Note: the PDK is modified. The flow below ran on IHP SG13G2 with a modified .lib file, in which the cells' delays, pin capacitances and power were randomly rescaled. The results are therefore not those of the original IHP SG13G2. The other PDK files (.lef, .gds, wire RC) are unchanged.

`config.mk`:
```
export PLATFORM = ihp-sg13g2
export DESIGN_NAME = ps2_host_tx_flat
export DESIGN_NICKNAME = d
export VERILOG_FILES = /design/src/rtl/ps2_host_tx_if.sv /design/src/rtl/ps2_host_tx.sv /design/src/flat_wrapper.sv
export SDC_FILE = /design/constraint.sdc
export NUM_CORES = 1
export LEC_CHECK = 0
export BUFFER_PORTS_ARGS = -buffer_cell sg13g2_buf_2
export CAP_MARGIN = 25
export CORE_ASPECT_RATIO = 1.1
export CORE_UTILIZATION = 44
export DETAILED_ROUTE_END_ITERATION = 12
export LIB_FILES = /design/modified/sg13g2_stdcell_typ_1p20V_25C.lib
export PLACE_DENSITY = 0.6
export REMOVE_ABC_BUFFERS = 1
export SLEW_MARGIN = 30
export SYNTH_ARGS = -nofsm -noshare
export SYNTH_HDL_FRONTEND = slang
export SYNTH_SLANG_ARGS = --single-unit
```
`constraint.sdc`:
```
create_clock -name inclock -period 2.75 [get_ports inclock]
set_input_delay 0.1375 -clock inclock [delete_from_list [all_inputs] [get_ports inclock]]
set_output_delay 0.1375 -clock inclock [all_outputs]
set_load 0.01 [all_outputs]
```
`src/rtl/ps2_host_tx_if.sv`:
```
// Host-side command handshake for the PS/2 transmitter: request/byte in,
// busy and completion pulses out.
interface ps2_host_tx_if;
  logic       send_cmd;
  logic [7:0] cmd_byte;
  logic       busy;
  logic       tx_done;
  logic       tx_error;

  modport master (
    output send_cmd,
    output cmd_byte,
    input  busy,
    input  tx_done,
    input  tx_error
  );

  modport slave (
    input  send_cmd,
    input  cmd_byte,
    output busy,
    output tx_done,
    output tx_error
  );
endinterface

```
`src/rtl/ps2_host_tx.sv`:
```
// Host-to-device PS/2 transmitter. Inhibits the bus, issues a start bit,
// then shifts one command byte (LSB first, odd parity, stop) out on the
// device-generated clock and checks the device acknowledge. Lines are only
// pulled low while a transaction is in progress.
module ps2_host_tx #(
  parameter int INHIBIT_CYCLES    = 6000,
  parameter int START_HOLD_CYCLES = 50,
  parameter int TIMEOUT_CYCLES    = 750000,
  parameter int CNT_W             = 20
) (
  input  logic          inclock,
  input  logic          resetn,
  ps2_host_tx_if.slave  host,
  input  logic          ps2_clk_in,
  input  logic          ps2_dat_in,
  output logic          ps2_clk_oe,
  output logic          ps2_dat_oe
);

  localparam logic [CNT_W-1:0] INH_LAST   = CNT_W'(INHIBIT_CYCLES - 1);
  localparam logic [CNT_W-1:0] START_LAST = CNT_W'(START_HOLD_CYCLES - 1);
  localparam logic [CNT_W-1:0] TO_LAST    = CNT_W'(TIMEOUT_CYCLES - 1);

  typedef enum logic [2:0] {
    S_IDLE, S_INHIBIT, S_START, S_SEND, S_ACK, S_WAIT_IDLE, S_DONE, S_ERR
  } state_t;

  state_t           state, state_nxt;
  logic [CNT_W-1:0] cnt;
  logic [3:0]       bit_idx;
  logic             dat_bit;
  logic [9:0]       shift_p0;
  logic             clk_sync_p0, clk_sync_p1, clk_sync_p2;
  logic             dat_sync_p0, dat_sync_p1;
  logic             clk_fall;
  logic             wd_expired;
  logic             enter_phase;

  assign clk_fall   = clk_sync_p2 & ~clk_sync_p1;
  assign wd_expired = (cnt == TO_LAST);
  // INHIBIT, START and SEND each time from zero; ACK/WAIT_IDLE keep the
  // watchdog value started at clock release.
  assign enter_phase = (state_nxt != state) &&
                       (state_nxt == S_INHIBIT || state_nxt == S_START || state_nxt == S_SEND);

  // Two-flop synchronisers for the asynchronous bus lines plus edge history.
  always_ff @(posedge inclock or negedge resetn) begin
    if (!resetn) begin
      clk_sync_p0 <= 1'b1;
      clk_sync_p1 <= 1'b1;
      clk_sync_p2 <= 1'b1;
      dat_sync_p0 <= 1'b1;
      dat_sync_p1 <= 1'b1;
    end else begin
      clk_sync_p0 <= ps2_clk_in;
      clk_sync_p1 <= clk_sync_p0;
      clk_sync_p2 <= clk_sync_p1;
      dat_sync_p0 <= ps2_dat_in;
      dat_sync_p1 <= dat_sync_p0;
    end
  end

  // State register.
  always_ff @(posedge inclock or negedge resetn) begin
    if (!resetn) state <= S_IDLE;
    else         state <= state_nxt;
  end

  // Next-state logic; the watchdog overrides bus events once clock is released.
  always_comb begin
    state_nxt = state;
    unique case (state)
      S_IDLE:      if (host.send_cmd) state_nxt = S_INHIBIT;
      S_INHIBIT:   if (cnt == INH_LAST) state_nxt = S_START;
      S_START:     if (cnt == START_LAST) state_nxt = S_SEND;
      S_SEND: begin
        if (wd_expired)                      state_nxt = S_ERR;
        else if (clk_fall && bit_idx == 4'd9) state_nxt = S_ACK;
      end
      S_ACK: begin
        if (wd_expired)    state_nxt = S_ERR;
        else if (clk_fall) state_nxt = dat_sync_p1 ? S_ERR : S_WAIT_IDLE;
      end
      S_WAIT_IDLE: begin
        if (wd_expired)                      state_nxt = S_ERR;
        else if (clk_sync_p1 && dat_sync_p1) state_nxt = S_DONE;
      end
      S_DONE:      state_nxt = S_IDLE;
      S_ERR:       state_nxt = S_IDLE;
      default:     state_nxt = S_IDLE;
    endcase
  end

  // Moore outputs: line drive and handshake status decoded from state.
  always_comb begin
    ps2_clk_oe    = 1'b0;
    ps2_dat_oe    = 1'b0;
    host.busy     = 1'b0;
    host.tx_done  = 1'b0;
    host.tx_error = 1'b0;
    unique case (state)
      S_IDLE:      ;
      S_INHIBIT:   begin ps2_clk_oe = 1'b1; host.busy = 1'b1; end
      S_START:     begin ps2_clk_oe = 1'b1; ps2_dat_oe = 1'b1; host.busy = 1'b1; end
      S_SEND:      begin ps2_dat_oe = ~dat_bit; host.busy = 1'b1; end
      S_ACK:       host.busy = 1'b1;
      S_WAIT_IDLE: host.busy = 1'b1;
      S_DONE:      host.tx_done = 1'b1;
      S_ERR:       host.tx_error = 1'b1;
      default:     ;
    endcase
  end

  // Shared phase / watchdog counter.
  always_ff @(posedge inclock or negedge resetn) begin
    if (!resetn)               cnt <= '0;
    else if (enter_phase)      cnt <= '0;
    else if (state != S_IDLE)  cnt <= cnt + 1'b1;
  end

  // Bit index and currently driven data bit; start bit (0) is held until the first edge.
  always_ff @(posedge inclock or negedge resetn) begin
    if (!resetn) begin
      bit_idx <= '0;
      dat_bit <= 1'b1;
    end else if (state == S_START) begin
      bit_idx <= '0;
      dat_bit <= 1'b0;
    end else if (state == S_SEND && clk_fall) begin
      bit_idx <= bit_idx + 4'd1;
      dat_bit <= shift_p0[0];
    end
  end

  // Frame shift register: byte, odd parity, stop; loaded only on an accepted request.
  always_ff @(posedge inclock) begin
    if (state == S_IDLE && host.send_cmd)
      shift_p0 <= {1'b1, ~^host.cmd_byte, host.cmd_byte};
    else if (state == S_SEND && clk_fall)
      shift_p0 <= {1'b1, shift_p0[9:1]};
  end

endmodule

```
`src/flat_wrapper.sv`:
```
// flat-port wrapper written by rule: the top's interface ports become plain ports
module ps2_host_tx_flat 
#(
  parameter int INHIBIT_CYCLES    = 6000,
  parameter int START_HOLD_CYCLES = 50,
  parameter int TIMEOUT_CYCLES    = 750000,
  parameter int CNT_W             = 20
)
  (inclock, resetn, ps2_clk_in, ps2_dat_in, ps2_clk_oe, ps2_dat_oe, host_send_cmd, host_cmd_byte, host_busy, host_tx_done, host_tx_error);
  ps2_host_tx_if host_i ();
  input  logic inclock;
  input  logic resetn;
  input  logic ps2_clk_in;
  input  logic ps2_dat_in;
  output logic ps2_clk_oe;
  output logic ps2_dat_oe;
  input wire logic [$bits(host_i.send_cmd)-1:0] host_send_cmd;
  input wire logic [$bits(host_i.cmd_byte)-1:0] host_cmd_byte;
  output wire logic [$bits(host_i.busy)-1:0] host_busy;
  output wire logic [$bits(host_i.tx_done)-1:0] host_tx_done;
  output wire logic [$bits(host_i.tx_error)-1:0] host_tx_error;
  assign host_i.send_cmd = host_send_cmd;
  assign host_i.cmd_byte = host_cmd_byte;
  assign host_busy = host_i.busy;
  assign host_tx_done = host_i.tx_done;
  assign host_tx_error = host_i.tx_error;
  ps2_host_tx #(.INHIBIT_CYCLES(INHIBIT_CYCLES), .START_HOLD_CYCLES(START_HOLD_CYCLES), .TIMEOUT_CYCLES(TIMEOUT_CYCLES), .CNT_W(CNT_W)) u_core (.inclock(inclock), .resetn(resetn), .host(host_i), .ps2_clk_in(ps2_clk_in), .ps2_dat_in(ps2_dat_in), .ps2_clk_oe(ps2_clk_oe), .ps2_dat_oe(ps2_dat_oe));
endmodule
```
`ihp-sg13g2_excerpts/config.mk`:
```
# From ihp-sg13g2/config.mk (excerpt)
# A value set with ?= is a default, which the design's own settings replace.
export DONT_USE_CELLS += \
sg13g2_lgcp_1 \
sg13g2_sighold \
sg13g2_slgcp_1 \
sg13g2_dfrbp_2
export IO_PLACER_V ?= Metal2
export IO_PLACER_H ?= Metal3
export CORE_MARGIN ?= 17.5
export PLACE_DENSITY ?= 0.65
export MIN_ROUTING_LAYER    ?= Metal2
export MAX_ROUTING_LAYER    ?= Metal5
```
`ihp-sg13g2_excerpts/tech.lef`:
```
# From ihp-sg13g2/lef/sg13g2_tech.lef (excerpt)
LAYER Metal2
  TYPE ROUTING ;
  DIRECTION VERTICAL ;
  PITCH 0.48 ;
  WIDTH 0.20 ;
END Metal2
LAYER Metal3
  TYPE ROUTING ;
  DIRECTION HORIZONTAL ;
  PITCH 0.42 ;
  WIDTH 0.20 ;
END Metal3
LAYER Metal4
  TYPE ROUTING ;
  DIRECTION VERTICAL ;
  PITCH 0.48 ;
  WIDTH 0.20 ;
END Metal4
LAYER Metal5
  TYPE ROUTING ;
  DIRECTION HORIZONTAL ;
  PITCH 0.42 ;
  WIDTH 0.20 ;
END Metal5
# From ihp-sg13g2/lef/sg13g2_stdcell.lef (excerpt)
SITE CoreSite
  CLASS CORE ;
  SIZE 0.48 BY 3.78 ;
END CoreSite
```
`ihp-sg13g2_excerpts/setRC.tcl`:
```
# From ihp-sg13g2/setRC.tcl (excerpt)
# kohm/um and pF/um, for estimates until the routed wires are extracted.
set_layer_rc -layer Metal2 -resistance 2.53519E-03 -capacitance 1.69121E-04
set_layer_rc -layer Metal3 -resistance 1.54329E-03 -capacitance 1.82832E-04
set_layer_rc -layer Metal4 -resistance 6.31424E-04 -capacitance 1.66454E-04
set_layer_rc -layer Metal5 -resistance 6.84051E-04 -capacitance 8.57431E-05
set_wire_rc -signal -resistance 2.07259E-03 -capacitance 1.73072E-04
set_wire_rc -clock -resistance 2.48603E-03 -capacitance 1.44812E-04
```
`ihp-sg13g2_excerpts/modified/cells.lib`:
```
/* Modified .lib (not the original IHP SG13G2 values) */
/* Excerpt of the modified library that the flow read. It holds, for a selection of cell families,
   the type with the most instances after synthesis. It also covers part of the worst setup path
   after synthesis. Delay tables are given for some arcs of that path, cut to the rows and columns
   near its slews and loads. Where several tables fit an arc's edges, the slowest sets its delay;
   tables that set no delay on this path are left out. Further tables are examples, with their first
   few index points only. Everything else is left out. */
/* /design/modified/sg13g2_stdcell_typ_1p20V_25C.lib (modified) */
library (sg13g2_stdcell_typ_1p20V_25C) {
  delay_model : table_lookup;
  capacitive_load_unit (1,pf);
  leakage_power_unit : "1pW";
  time_unit : "1ns";
  voltage_unit : "1V";
  nom_voltage : 1.2;
  power_lut_template (POWER_7x7ds1) {
    variable_1 : input_transition_time;
    variable_2 : total_output_net_capacitance;
  }
  lu_table_template (TIMING_DELAY_7x7ds1) {
    variable_1 : input_net_transition;
    variable_2 : total_output_net_capacitance;
  }
  power_lut_template (passive_POWER_7x1ds1) {
    variable_1 : input_transition_time;
  }
  cell (sg13g2_a21oi_1) {
    area : 9.072;
    cell_leakage_power : 61.8176;
    pin (Y) {
      direction : "output";
      function : "!((A1*A2)+B1)";
    }
    pin (A1) {
      direction : "input";
      capacitance : 0.00226044;
      rise_capacitance : 0.00223944;
      fall_capacitance : 0.00228144;
    }
    pin (A2) {
      direction : "input";
      capacitance : 0.00228712;
      rise_capacitance : 0.00232187;
      fall_capacitance : 0.00225237;
    }
    pin (B1) {
      direction : "input";
      capacitance : 0.00215872;
      rise_capacitance : 0.0022116;
      fall_capacitance : 0.00210584;
    }
  }
  cell (sg13g2_a221oi_1) {
    area : 14.5152;
    pin (Y) {
      direction : "output";
      function : "!((A1*A2)+(B1*B2)+C1)";
      timing () {
        related_pin : "B1";
        timing_sense : negative_unate;
        timing_type : combinational;
        when : "(A1 * !A2 * B2 * !C1)";
        cell_fall (TIMING_DELAY_7x7ds1) {
          index_1 ("0.0186, 0.0966");
          index_2 ("0.001, 0.0234");
          values ( \
            "0.036559, 0.112434", \
            "0.0617882, 0.146294" \
          );
        }
      }
    }
    pin (A1) {
      direction : "input";
      capacitance : 0.00222491;
      rise_capacitance : 0.00220594;
      fall_capacitance : 0.00224389;
    }
    pin (A2) {
      direction : "input";
      capacitance : 0.00225185;
      rise_capacitance : 0.00228807;
      fall_capacitance : 0.00221564;
    }
    pin (B1) {
      direction : "input";
      capacitance : 0.0021934;
      rise_capacitance : 0.00218716;
      fall_capacitance : 0.00219964;
    }
    pin (B2) {
      direction : "input";
      capacitance : 0.00226544;
      rise_capacitance : 0.00231394;
      fall_capacitance : 0.00221696;
    }
    pin (C1) {
      direction : "input";
      capacitance : 0.00214193;
      rise_capacitance : 0.00220003;
      fall_capacitance : 0.00208382;
    }
  }
  cell (sg13g2_and3_1) {
    area : 12.7008;
    cell_leakage_power : 117.33;
    pin (X) {
      direction : "output";
      function : "(A*B*C)";
      timing () {
        related_pin : "A";
        timing_sense : positive_unate;
        timing_type : combinational;
        cell_rise (TIMING_DELAY_7x7ds1) {
          index_1 ("0.0186, 0.0966");
          index_2 ("0.001, 0.0234");
          values ( \
            "0.0872034, 0.160543", \
            "0.118049, 0.191883" \
          );
        }
      }
    }
    pin (A) {
      direction : "input";
      capacitance : 0.00271322;
      rise_capacitance : 0.0027056;
      fall_capacitance : 0.00272083;
    }
    pin (B) {
      direction : "input";
      capacitance : 0.00269042;
      rise_capacitance : 0.00273549;
      fall_capacitance : 0.00264535;
    }
    pin (C) {
      direction : "input";
      capacitance : 0.00269905;
      rise_capacitance : 0.00275697;
      fall_capacitance : 0.00264113;
    }
  }
  cell (sg13g2_buf_1) {
    area : 7.2576;
    cell_leakage_power : 100.388;
    pin (X) {
      direction : "output";
      function : "A";
    }
    pin (A) {
      direction : "input";
      capacitance : 0.00181071;
      rise_capacitance : 0.00183418;
      fall_capacitance : 0.00178724;
    }
  }
  cell (sg13g2_buf_4) {
    area : 14.5152;
    pin (X) {
      direction : "output";
      function : "A";
      timing () {
        related_pin : "A";
        timing_sense : positive_unate;
        timing_type : combinational;
        cell_fall (TIMING_DELAY_7x7ds1) {
          index_1 ("0.0186, 0.0966");
          index_2 ("0.001, 0.0936");
          values ( \
            "0.0693135, 0.140577", \
            "0.110828, 0.183211" \
          );
        }
      }
    }
    pin (A) {
      direction : "input";
      capacitance : 0.00296172;
      rise_capacitance : 0.00308736;
      fall_capacitance : 0.00283609;
    }
  }
  cell (sg13g2_dfrbpq_1) {
    area : 48.9888;
    cell_leakage_power : 495.201;
    pin (Q) {
      direction : "output";
      function : "IQ";
      timing () {
        related_pin : "CLK";
        timing_sense : non_unate;
        timing_type : rising_edge;
        cell_fall (TIMING_DELAY_7x7ds1) {
          index_1 ("0.0186, 0.0966");
          index_2 ("0.001, 0.0234");
          values ( \
            "0.197485, 0.267671", \
            "0.245624, 0.315972" \
          );
        }
      }
    }
    pin (CLK) {
      direction : "input";
      capacitance : 0.00254811;
      rise_capacitance : 0.0027318;
      fall_capacitance : 0.00233379;
      internal_power () {
        rise_power (passive_POWER_7x1ds1) {
          index_1 ("0.0186, 0.0966");
          values ( \
            "0.0215413, 0.020788" \
          );
        }
      }
    }
    pin (D) {
      direction : "input";
      capacitance : 0.00130605;
      rise_capacitance : 0.00129677;
      fall_capacitance : 0.00131534;
    }
    pin (RESET_B) {
      direction : "input";
      capacitance : 0.00467973;
      rise_capacitance : 0.00468886;
      fall_capacitance : 0.00467211;
    }
    ff (IQ,IQN) {
      clear : "RESET_B'";
      clocked_on : "CLK";
      next_state : "D";
    }
  }
  cell (sg13g2_inv_1) {
    area : 5.4432;
    cell_leakage_power : 40.322;
    pin (Y) {
      direction : "output";
      function : "!(A)";
      timing () {
        related_pin : "A";
        timing_sense : negative_unate;
        timing_type : combinational;
        cell_rise (TIMING_DELAY_7x7ds1) {
          index_1 ("0.0186, 0.0966");
          index_2 ("0.001, 0.0234, 0.039");
          values ( \
            "0.0304358, 0.125647, 0.189643", \
            "0.0589534, 0.188521, 0.255066" \
          );
        }
      }
    }
    pin (A) {
      direction : "input";
      capacitance : 0.00220794;
      rise_capacitance : 0.00224778;
      fall_capacitance : 0.0021681;
    }
  }
  cell (sg13g2_nand2_1) {
    area : 7.2576;
    cell_leakage_power : 47.9349;
    pin (Y) {
      direction : "output";
      function : "!(A*B)";
      timing () {
        related_pin : "A";
        timing_sense : negative_unate;
        timing_type : combinational;
        cell_rise (TIMING_DELAY_7x7ds1) {
          index_1 ("0.0186, 0.0966");
          index_2 ("0.001, 0.0234");
          values ( \
            "0.01772, 0.067751", \
            "0.0340904, 0.10102" \
          );
        }
      }
    }
    pin (A) {
      direction : "input";
      capacitance : 0.0026262;
      rise_capacitance : 0.00266415;
      fall_capacitance : 0.00258824;
    }
    pin (B) {
      direction : "input";
      capacitance : 0.00271009;
      rise_capacitance : 0.00281739;
      fall_capacitance : 0.00260278;
    }
  }
  cell (sg13g2_nor2_1) {
    area : 7.2576;
    cell_leakage_power : 54.7295;
    pin (Y) {
      direction : "output";
      function : "!(A+B)";
      internal_power () {
        related_pin : "B";
        rise_power (POWER_7x7ds1) {
          index_1 ("0.0186, 0.0966, 0.174");
          index_2 ("0.001, 0.0234");
          values ( \
            "0.00315613, 0.00374646", \
            "0.00303827, 0.00338857", \
            "0.00325599, 0.00335732" \
          );
        }
      }
    }
    pin (A) {
      direction : "input";
      capacitance : 0.00212848;
      rise_capacitance : 0.00210853;
      fall_capacitance : 0.00214843;
    }
    pin (B) {
      direction : "input";
      capacitance : 0.00204334;
      rise_capacitance : 0.00209494;
      fall_capacitance : 0.00199174;
    }
  }
  cell (sg13g2_nor4_2) {
    area : 21.7728;
    pin (Y) {
      direction : "output";
      function : "!(A+B+C+D)";
      timing () {
        related_pin : "A";
        timing_sense : negative_unate;
        timing_type : combinational;
        cell_rise (TIMING_DELAY_7x7ds1) {
          index_1 ("0.0186, 0.0966, 0.174");
          index_2 ("0.001, 0.0468");
          values ( \
            "0.1201, 0.417003", \
            "0.147593, 0.44509", \
            "0.165579, 0.466186" \
          );
        }
      }
    }
    pin (A) {
      direction : "input";
      capacitance : 0.00403122;
      rise_capacitance : 0.00398464;
      fall_capacitance : 0.00407778;
    }
    pin (B) {
      direction : "input";
      capacitance : 0.00400201;
      rise_capacitance : 0.00398987;
      fall_capacitance : 0.00401415;
    }
    pin (C) {
      direction : "input";
      capacitance : 0.00397044;
      rise_capacitance : 0.0039901;
      fall_capacitance : 0.00395078;
    }
    pin (D) {
      direction : "input";
      capacitance : 0.00387378;
      rise_capacitance : 0.00400308;
      fall_capacitance : 0.00374448;
    }
  }
  cell (sg13g2_o21ai_1) {
    area : 9.072;
    cell_leakage_power : 108.91;
    pin (Y) {
      direction : "output";
      function : "!((A1+A2)*B1)";
      timing () {
        related_pin : "A1";
        timing_sense : negative_unate;
        timing_type : combinational;
        cell_rise (TIMING_DELAY_7x7ds1) {
          index_1 ("0.0186, 0.0966");
          index_2 ("0.001, 0.0234, 0.039");
          values ( \
            "0.0888992, 0.297424, 0.440209", \
            "0.126813, 0.340523, 0.483684" \
          );
        }
      }
    }
    pin (A1) {
      direction : "input";
      capacitance : 0.00286582;
      rise_capacitance : 0.00294455;
      fall_capacitance : 0.00278708;
    }
    pin (A2) {
      direction : "input";
      capacitance : 0.00283951;
      rise_capacitance : 0.00299841;
      fall_capacitance : 0.00268061;
    }
    pin (B1) {
      direction : "input";
      capacitance : 0.00272819;
      rise_capacitance : 0.00280468;
      fall_capacitance : 0.00265169;
    }
  }
  cell (sg13g2_or2_1) {
    area : 9.072;
    pin (X) {
      direction : "output";
      function : "(A+B)";
      timing () {
        related_pin : "B";
        timing_sense : positive_unate;
        timing_type : combinational;
        cell_rise (TIMING_DELAY_7x7ds1) {
          index_1 ("0.0966, 0.174, 0.3294");
          index_2 ("0.001, 0.0234");
          values ( \
            "0.0984556, 0.174063", \
            "0.122884, 0.199452", \
            "0.156661, 0.237185" \
          );
        }
      }
    }
    pin (A) {
      direction : "input";
      capacitance : 0.00214781;
      rise_capacitance : 0.00213959;
      fall_capacitance : 0.00215603;
    }
    pin (B) {
      direction : "input";
      capacitance : 0.00199849;
      rise_capacitance : 0.0020436;
      fall_capacitance : 0.00195338;
    }
  }
  cell (sg13g2_or3_1) {
    area : 12.7008;
    cell_leakage_power : 76.8115;
    pin (X) {
      direction : "output";
      function : "(A+B+C)";
    }
    pin (A) {
      direction : "input";
      capacitance : 0.00225698;
      rise_capacitance : 0.00226618;
      fall_capacitance : 0.00224778;
    }
    pin (B) {
      direction : "input";
      capacitance : 0.00219904;
      rise_capacitance : 0.00223101;
      fall_capacitance : 0.00216707;
    }
    pin (C) {
      direction : "input";
      capacitance : 0.00209068;
      rise_capacitance : 0.00217447;
      fall_capacitance : 0.0020069;
    }
  }
  cell (sg13g2_tiehi) {
    area : 7.2576;
    cell_leakage_power : 60.3887;
    pin (L_HI) {
      direction : "output";
      function : "1";
    }
  }
  cell (sg13g2_xor2_1) {
    area : 14.5152;
    cell_leakage_power : 99.8012;
    pin (X) {
      direction : "output";
      function : "(A^B)";
      timing () {
        related_pin : "A";
        timing_sense : non_unate;
        timing_type : combinational;
        cell_rise (TIMING_DELAY_7x7ds1) {
          index_1 ("0.0186, 0.0966");
          index_2 ("0.001, 0.0234, 0.039");
          values ( \
            "0.0880893, 0.286, 0.421549", \
            "0.131009, 0.33565, 0.471641" \
          );
        }
      }
      internal_power () {
        related_pin : "B";
        rise_power (POWER_7x7ds1) {
          index_1 ("0.0186, 0.0966, 0.174");
          index_2 ("0.001, 0.0234, 0.039");
          values ( \
            "0.0150657, 0.014178, 0.0137191", \
            "0.0135883, 0.0134706, 0.0131741", \
            "0.0132583, 0.0133032, 0.0130856" \
          );
        }
      }
    }
    pin (A) {
      direction : "input";
      capacitance : 0.00505584;
      rise_capacitance : 0.00511601;
      fall_capacitance : 0.00499565;
    }
    pin (B) {
      direction : "input";
      capacitance : 0.00451934;
      rise_capacitance : 0.00459076;
      fall_capacitance : 0.00444792;
    }
  }
}
```
(results with the modified .lib)
# Cells and area after synthesis, for the excerpt's cell types
# synth_cells_by_type
cell	n	area_um2
dfrbpq_1	42	2057.5
nor2_1	23	166.9
a21oi_1	18	163.3
nand2_1	16	116.1
xor2_1	15	217.7
o21ai_1	14	127.0
inv_1	8	43.5
buf_1	7	50.8
and3_1	4	50.8
a221oi_1	2	29.0
or3_1	2	25.4
or2_1	2	18.1
nor4_2	1	21.8
buf_4	1	14.5
tiehi	1	7.3
types not in the excerpt (14)	92	976.1
all cells	248	4086.0

# Cell delays on the worst setup path before layout
# Ideal clock, no wire load.
# synth_path_start
kind	reg2reg
launch_clk_at_ns	0.0000
# synth_path_arcs
cell	pins	edge_in_out	in_slew_ns	load_pF	cell_delay_ns
dfrbpq_1	CLK -> Q	rise -> fall	0.0000	0.0175	0.2377
or3_1	B -> X	fall -> fall	0.0791	0.0065	0.1920
or4_1	A -> X	fall -> fall	0.0512	0.0028	0.2328
o21ai_1	A1 -> Y	fall -> rise	0.0479	0.0102	0.1900
or2_1	B -> X	rise -> rise	0.1862	0.0022	0.1296
a221oi_1	B1 -> Y	rise -> fall	0.0303	0.0049	0.0538
buf_4	A -> X	fall -> fall	0.0624	0.0233	0.1099
nor4_2	A -> Y	fall -> rise	0.0377	0.0013	0.1287
# synth_capture
arrival_time_ns	1.2745
required_ns	2.5742
setup_slack_ns	1.2997

(results with the modified .lib)
==> results.env <==
POWER.SHARE.SWITCHING=0.07137
MOST_COMMON_CELL_IN_THE_SYNTHESIZED_NETLIST='sg13g2_dfrbpq_1'
ANTENNA_VIOLATING_NETS_POST_ROUTE=0
CRIT_PATH_START_KIND='register'
CRITPATHCAPTURETYPE='register'
CTS_INSERTED_BUFFERS=9
WORST_PATH_REQUIRED_TIME_NS=2.83
CRITICAL_PATH.MOST_COMMON_CELL='sg13g2_buf_1'
GRT_REMAINING_OVERFLOW=0
GRT_ANTENNA_BEFORE_REPAIR=0
WORST_EP_ARRIVAL_TIME_NS=1.96
MULTI_INPUT_GATE_AREA_MM2=0.001876
ROUTED_LENGTH_ON_METAL3_MM=2.672
POST_SYNTHESIS_XOR_XNOR_AREA_FRACTION=0.1030
SEQ_AREA_FRAC_SYNTH=0.5036
HTREEDEPTH=3
POST_SYNTH_MUX_AREA_SHARE=0
LAYOUT.CELLS.NON_FILLER=296
GRT_USAGE=0.05720
COMB_POWER_SHARE=0.019
SYNTH-COMPOUND-AREA-SHARE=0.08437
WORST_CLOCK_SKEW_NS=0.004978
WORSTMARGINPINSLEW_NS=0.3310
HP-CLASS='input port to register'
METAL4WIRELENGTH_UM=42
WL_PER_CELL_UM=21.28
CTS.REPORTEDPATHS.CLKPINSLEW_NS=0.05
YOSYS.AREA.TOP_TYPE='sg13g2_dfrbpq_1'
DIE_W_UM=126.9
DRV_SLEW=0
CLOCKROOTBUFFER='sg13g2_buf_4'
CRIT_TYPE='register to register'
IO_BUFFERS=17
CTS_NUM_SINKS=42
INTERNAL_POWER_W=0.001908
SYNTH.AREA.TOP_CELLS='sg13g2_dfrbpq_1, sg13g2_xor2_1, sg13g2_xnor2_1, sg13g2_nor3_1, sg13g2_nor2_1'
FINALWORSTPATHREQUIREDPERIOD_NS=1.878
CPMAXSTAGEDELAYCELL='sg13g2_dfrbpq_1'
ROUTED_VIA_DENSITY=5.889
CORE_REGION_AREA_MM2=0.008963
NUM_VIAS=1743
VDD_IR_DROP_MAX_mV=2.407
CRITICAL_PATH.MAX_STAGE_DELAY_NS=0.28
SYNTH_COMB_AREA_LEADER='simple AND/OR/NAND/NOR gates'
PATH_MAX_FANOUT=8
LAYOUT.AREA.SEQ_MM2=0.002058
PRE_CTS_WS_NS=0.8992
FINAL_WEIGHTED_CONGESTION_IN_ROUTABILITY_DRIVEN_PLACEMENT=0.4643
INITIAL_UTILIZATION=0.4559
CLK_LATENCY_NS=0.25
FINALSETUPVIOLCOUNT=0
ROUTE.DETAILED.DRC=0
SETUP_TNS_FINAL_NS=0
FINAL_STAGE_NET_COUNT=305
NUMPLACEDINSTANCES=279
TRITONROUTE_PASS_1_ITERS=4
FANOUT_VIOLATIONS=0
P_LEAK_nW=295.1
POWER.SWITCHING_W=0.0001467
YOSYSUNIQUECELLTYPES=29
FLOORPLAN.TAPCELLS=0
SYNTH_TOP_FLOP_CELL='sg13g2_dfrbpq_1'
POWER_DENSITY_OF_THE_PLACED_CELLS_mW_PER_MM2=448.9
SIMPLE_LOGIC_CELL_FRACTION_OF_THE_SYNTHESIZED_AREA=0.2718
FLOORPLAN.DIE_AREA_MM2=0.01726
PLACE_HPWL_MM=4.759
FIN_WS_NS=0.8721
MAXSLEWHEADROOM=0.8680
POST_ROUTE_CELLS_DRIVE_ABOVE_1_SHARE=0.1149
GRT_START_MAX_NET_PINS=9
CRITICAL_PATH.TOP_DELAY_FAMILY='simple AND/OR/NAND/NOR gates'
CTS_SETUP_BUFFERS=0
CP.BUFFERS_INVERTERS=2
INSERTEDDIODECOUNT=0
TOP_LEVEL_PORTS=18
FIRST_GLOBAL_VIAS=1844
ROUTE.LAYER.METAL2.WL_MM=3.584
WIRE_LENGTH_OF_THE_FIRST_GLOBAL_ROUTING_PASS_MM=11.02
STATUS='completed'
FILLCELLCOUNT=517
TOPROUTINGLAYERUSED='Metal4'
YOSYS_REGISTER_BITS=42
CLOCKPOWERSHARE=0.223
SYNTH.AVG_CELL_AREA_UM2=16.48
NETLIST.AREA_LEADER.SHARE=0.5036
DRT_FIRST_ITER_VIOLATIONS=114
SYNTH_AREA_MM2=0.004086
YS.WARNINGS.COUNT=1
TIMING.FINAL.HOLD_VIOLATIONS=0
ROUTED_WL_MM=6.298
DIE_H_UM=136.1
CORE.ROWCOUNT=26
CP_CELL_SEQUENCE='or3_1 > or4_1 > o21ai_1 > or2_1 > a221oi_1 > buf_1 > buf_1 > nor3_1'
CAP_VIOLATIONS=0
LARGEST_BUFFER_COUNT_ON_ANY_CLOCK_PATH=2
FINAL.PERIOD_UTILIZATION=0.6829
P_SEQ_FRAC=0.759
UNREPAIRED_SETUP_ENDPOINTS_AFTER_GLOBAL_ROUTING='no'
MAX_FREQ_GHz=0.5325
CLOCK_TREE_FROM_TRITONCTS='done'
POSTSYNTHCELLCOUNT=248
FLOW.AREA_GROWTH_FROM_SYNTHESIS_PCT=12.03
SYNTH_TOP_CELLS_BY_COUNT='sg13g2_dfrbpq_1, sg13g2_nor2_1, sg13g2_nor3_1, sg13g2_a21oi_1, sg13g2_nand2_1'
==> per-layer routing <==
metal,track usage,vias up
Metal1,-,967
Metal2,0.1572,762
Metal3,0.08156,14
Metal4,0,0
Metal5,0,-
==> worst paths after layout <==
path / from / end / slack (ns) / depth (start not counted)
worst max-delay path: u_core.cnt[15]$_DFFE_PN0P_ / u_core.cnt[11]$_DFFE_PN0P_ / 0.87 / 8
worst min-delay path: host_cmd_byte[0] / u_core.shift_p0[0]$_DFFE_PP_ / 0.07 / 3
worst max register to register: u_core.cnt[15]$_DFFE_PN0P_ / u_core.cnt[11]$_DFFE_PN0P_ / 0.87 / 8
worst min register to register: u_core.clk_sync_p0$_DFF_PN1_ / u_core.clk_sync_p1$_DFF_PN1_ / 0.25 / 0
max in group asynchronous: resetn / u_core.cnt[8]$_DFFE_PN0P_ / 2.02 / 3
min in group asynchronous: resetn / u_core.cnt[17]$_DFFE_PN0P_ / 0.17 / 1
==> per-stage QoR <==
stage / power (W) / hold WS (ns) / instance area, µm² / utilization
after CTS: 0.002064 / 0.003312 / 4545 / 0.5071
after floorplan: 0.001597 / 0.2068 / 4042 / -
final: 0.002055 / 0.07438 / 4578 / 0.5107
after detailed placement: 0.001616 / 0.2371 / 4327 / 0.4828
after global routing: 0.002094 / 0.05060 / 4578 / 0.5107
after global placement: 0.001615 / 0.2389 / 4327 / 0.4828
==> sequential cells by signal (all words and copies together), names as in the netlist, 3 cells and up <==
signal,cells
u_core.shift_p0,9
u_core.bit_idx,4
u_core.cnt,20
u_core.state,3
==> power groups by stage <==
stage,registers [W],logic (W),clock network [W]
after global routing,0.00156,0.0000421,0.000496
after global placement,0.00158,0.0000352,0
after CTS,0.00156,0.0000361,0.000470
after floorplan,0.00158,0.0000171,0
final,0.00156,0.0000386,0.000457
after detailed placement,0.00158,0.0000359,0
==> logic make-up after synthesis <==
group | after synthesis
AOI/OAI and AO/OA | 36
DFF | 42
other | 1
and+or+nand+nor | 120
buffers and inverters | 20
xor gates and xnor gates | 29
==> layout make-up <==
| class | count | share of cell area |
|---|---|---|
| multi-input cells | 185 | 0.4098 |
| flip-flops and latches | 42 | 0.4495 |
| clock buffers | 15 | 0.04756 |
| tie cells | 9 | 0.01427 |
| repair buffers | 37 | 0.06936 |
| inverters | 8 | 0.009512 |
==> worst min-delay path, stage by stage <==
cell	delay, ns
sg13g2_buf_2	0.07
sg13g2_nor2_1	0.06
sg13g2_a21oi_1	0.03
==> cell usage in the layout (no fill, tap or decap), drive strengths merged <==
master,synthesis,routed
nor2,23,23
nor2b,11,11
nand3,8,8
dfrbpq,42,42
xnor2,14,14
and2,4,4
nand2,16,16
nor4,6,6
nand2b,7,7
nor3,23,23
nand3b,3,3
xor2,15,15
nand4,8,8
buf,12,50
and3,4,4
tiehi,1,9
a21oi,18,18
dlygate4sd3,0,2
inv,8,8
or2,2,2
or4,1,1
a21o,2,2
and4,2,2
a221oi,2,2
or3,2,2
o21ai,14,14
==> repair_timing <==
action	4_1_cts	5_1_grt
endpoints found under the hold margin	0	2
resized for setup	0	0
hold buffers	0	2
Power figures use the tool's default switching activity.
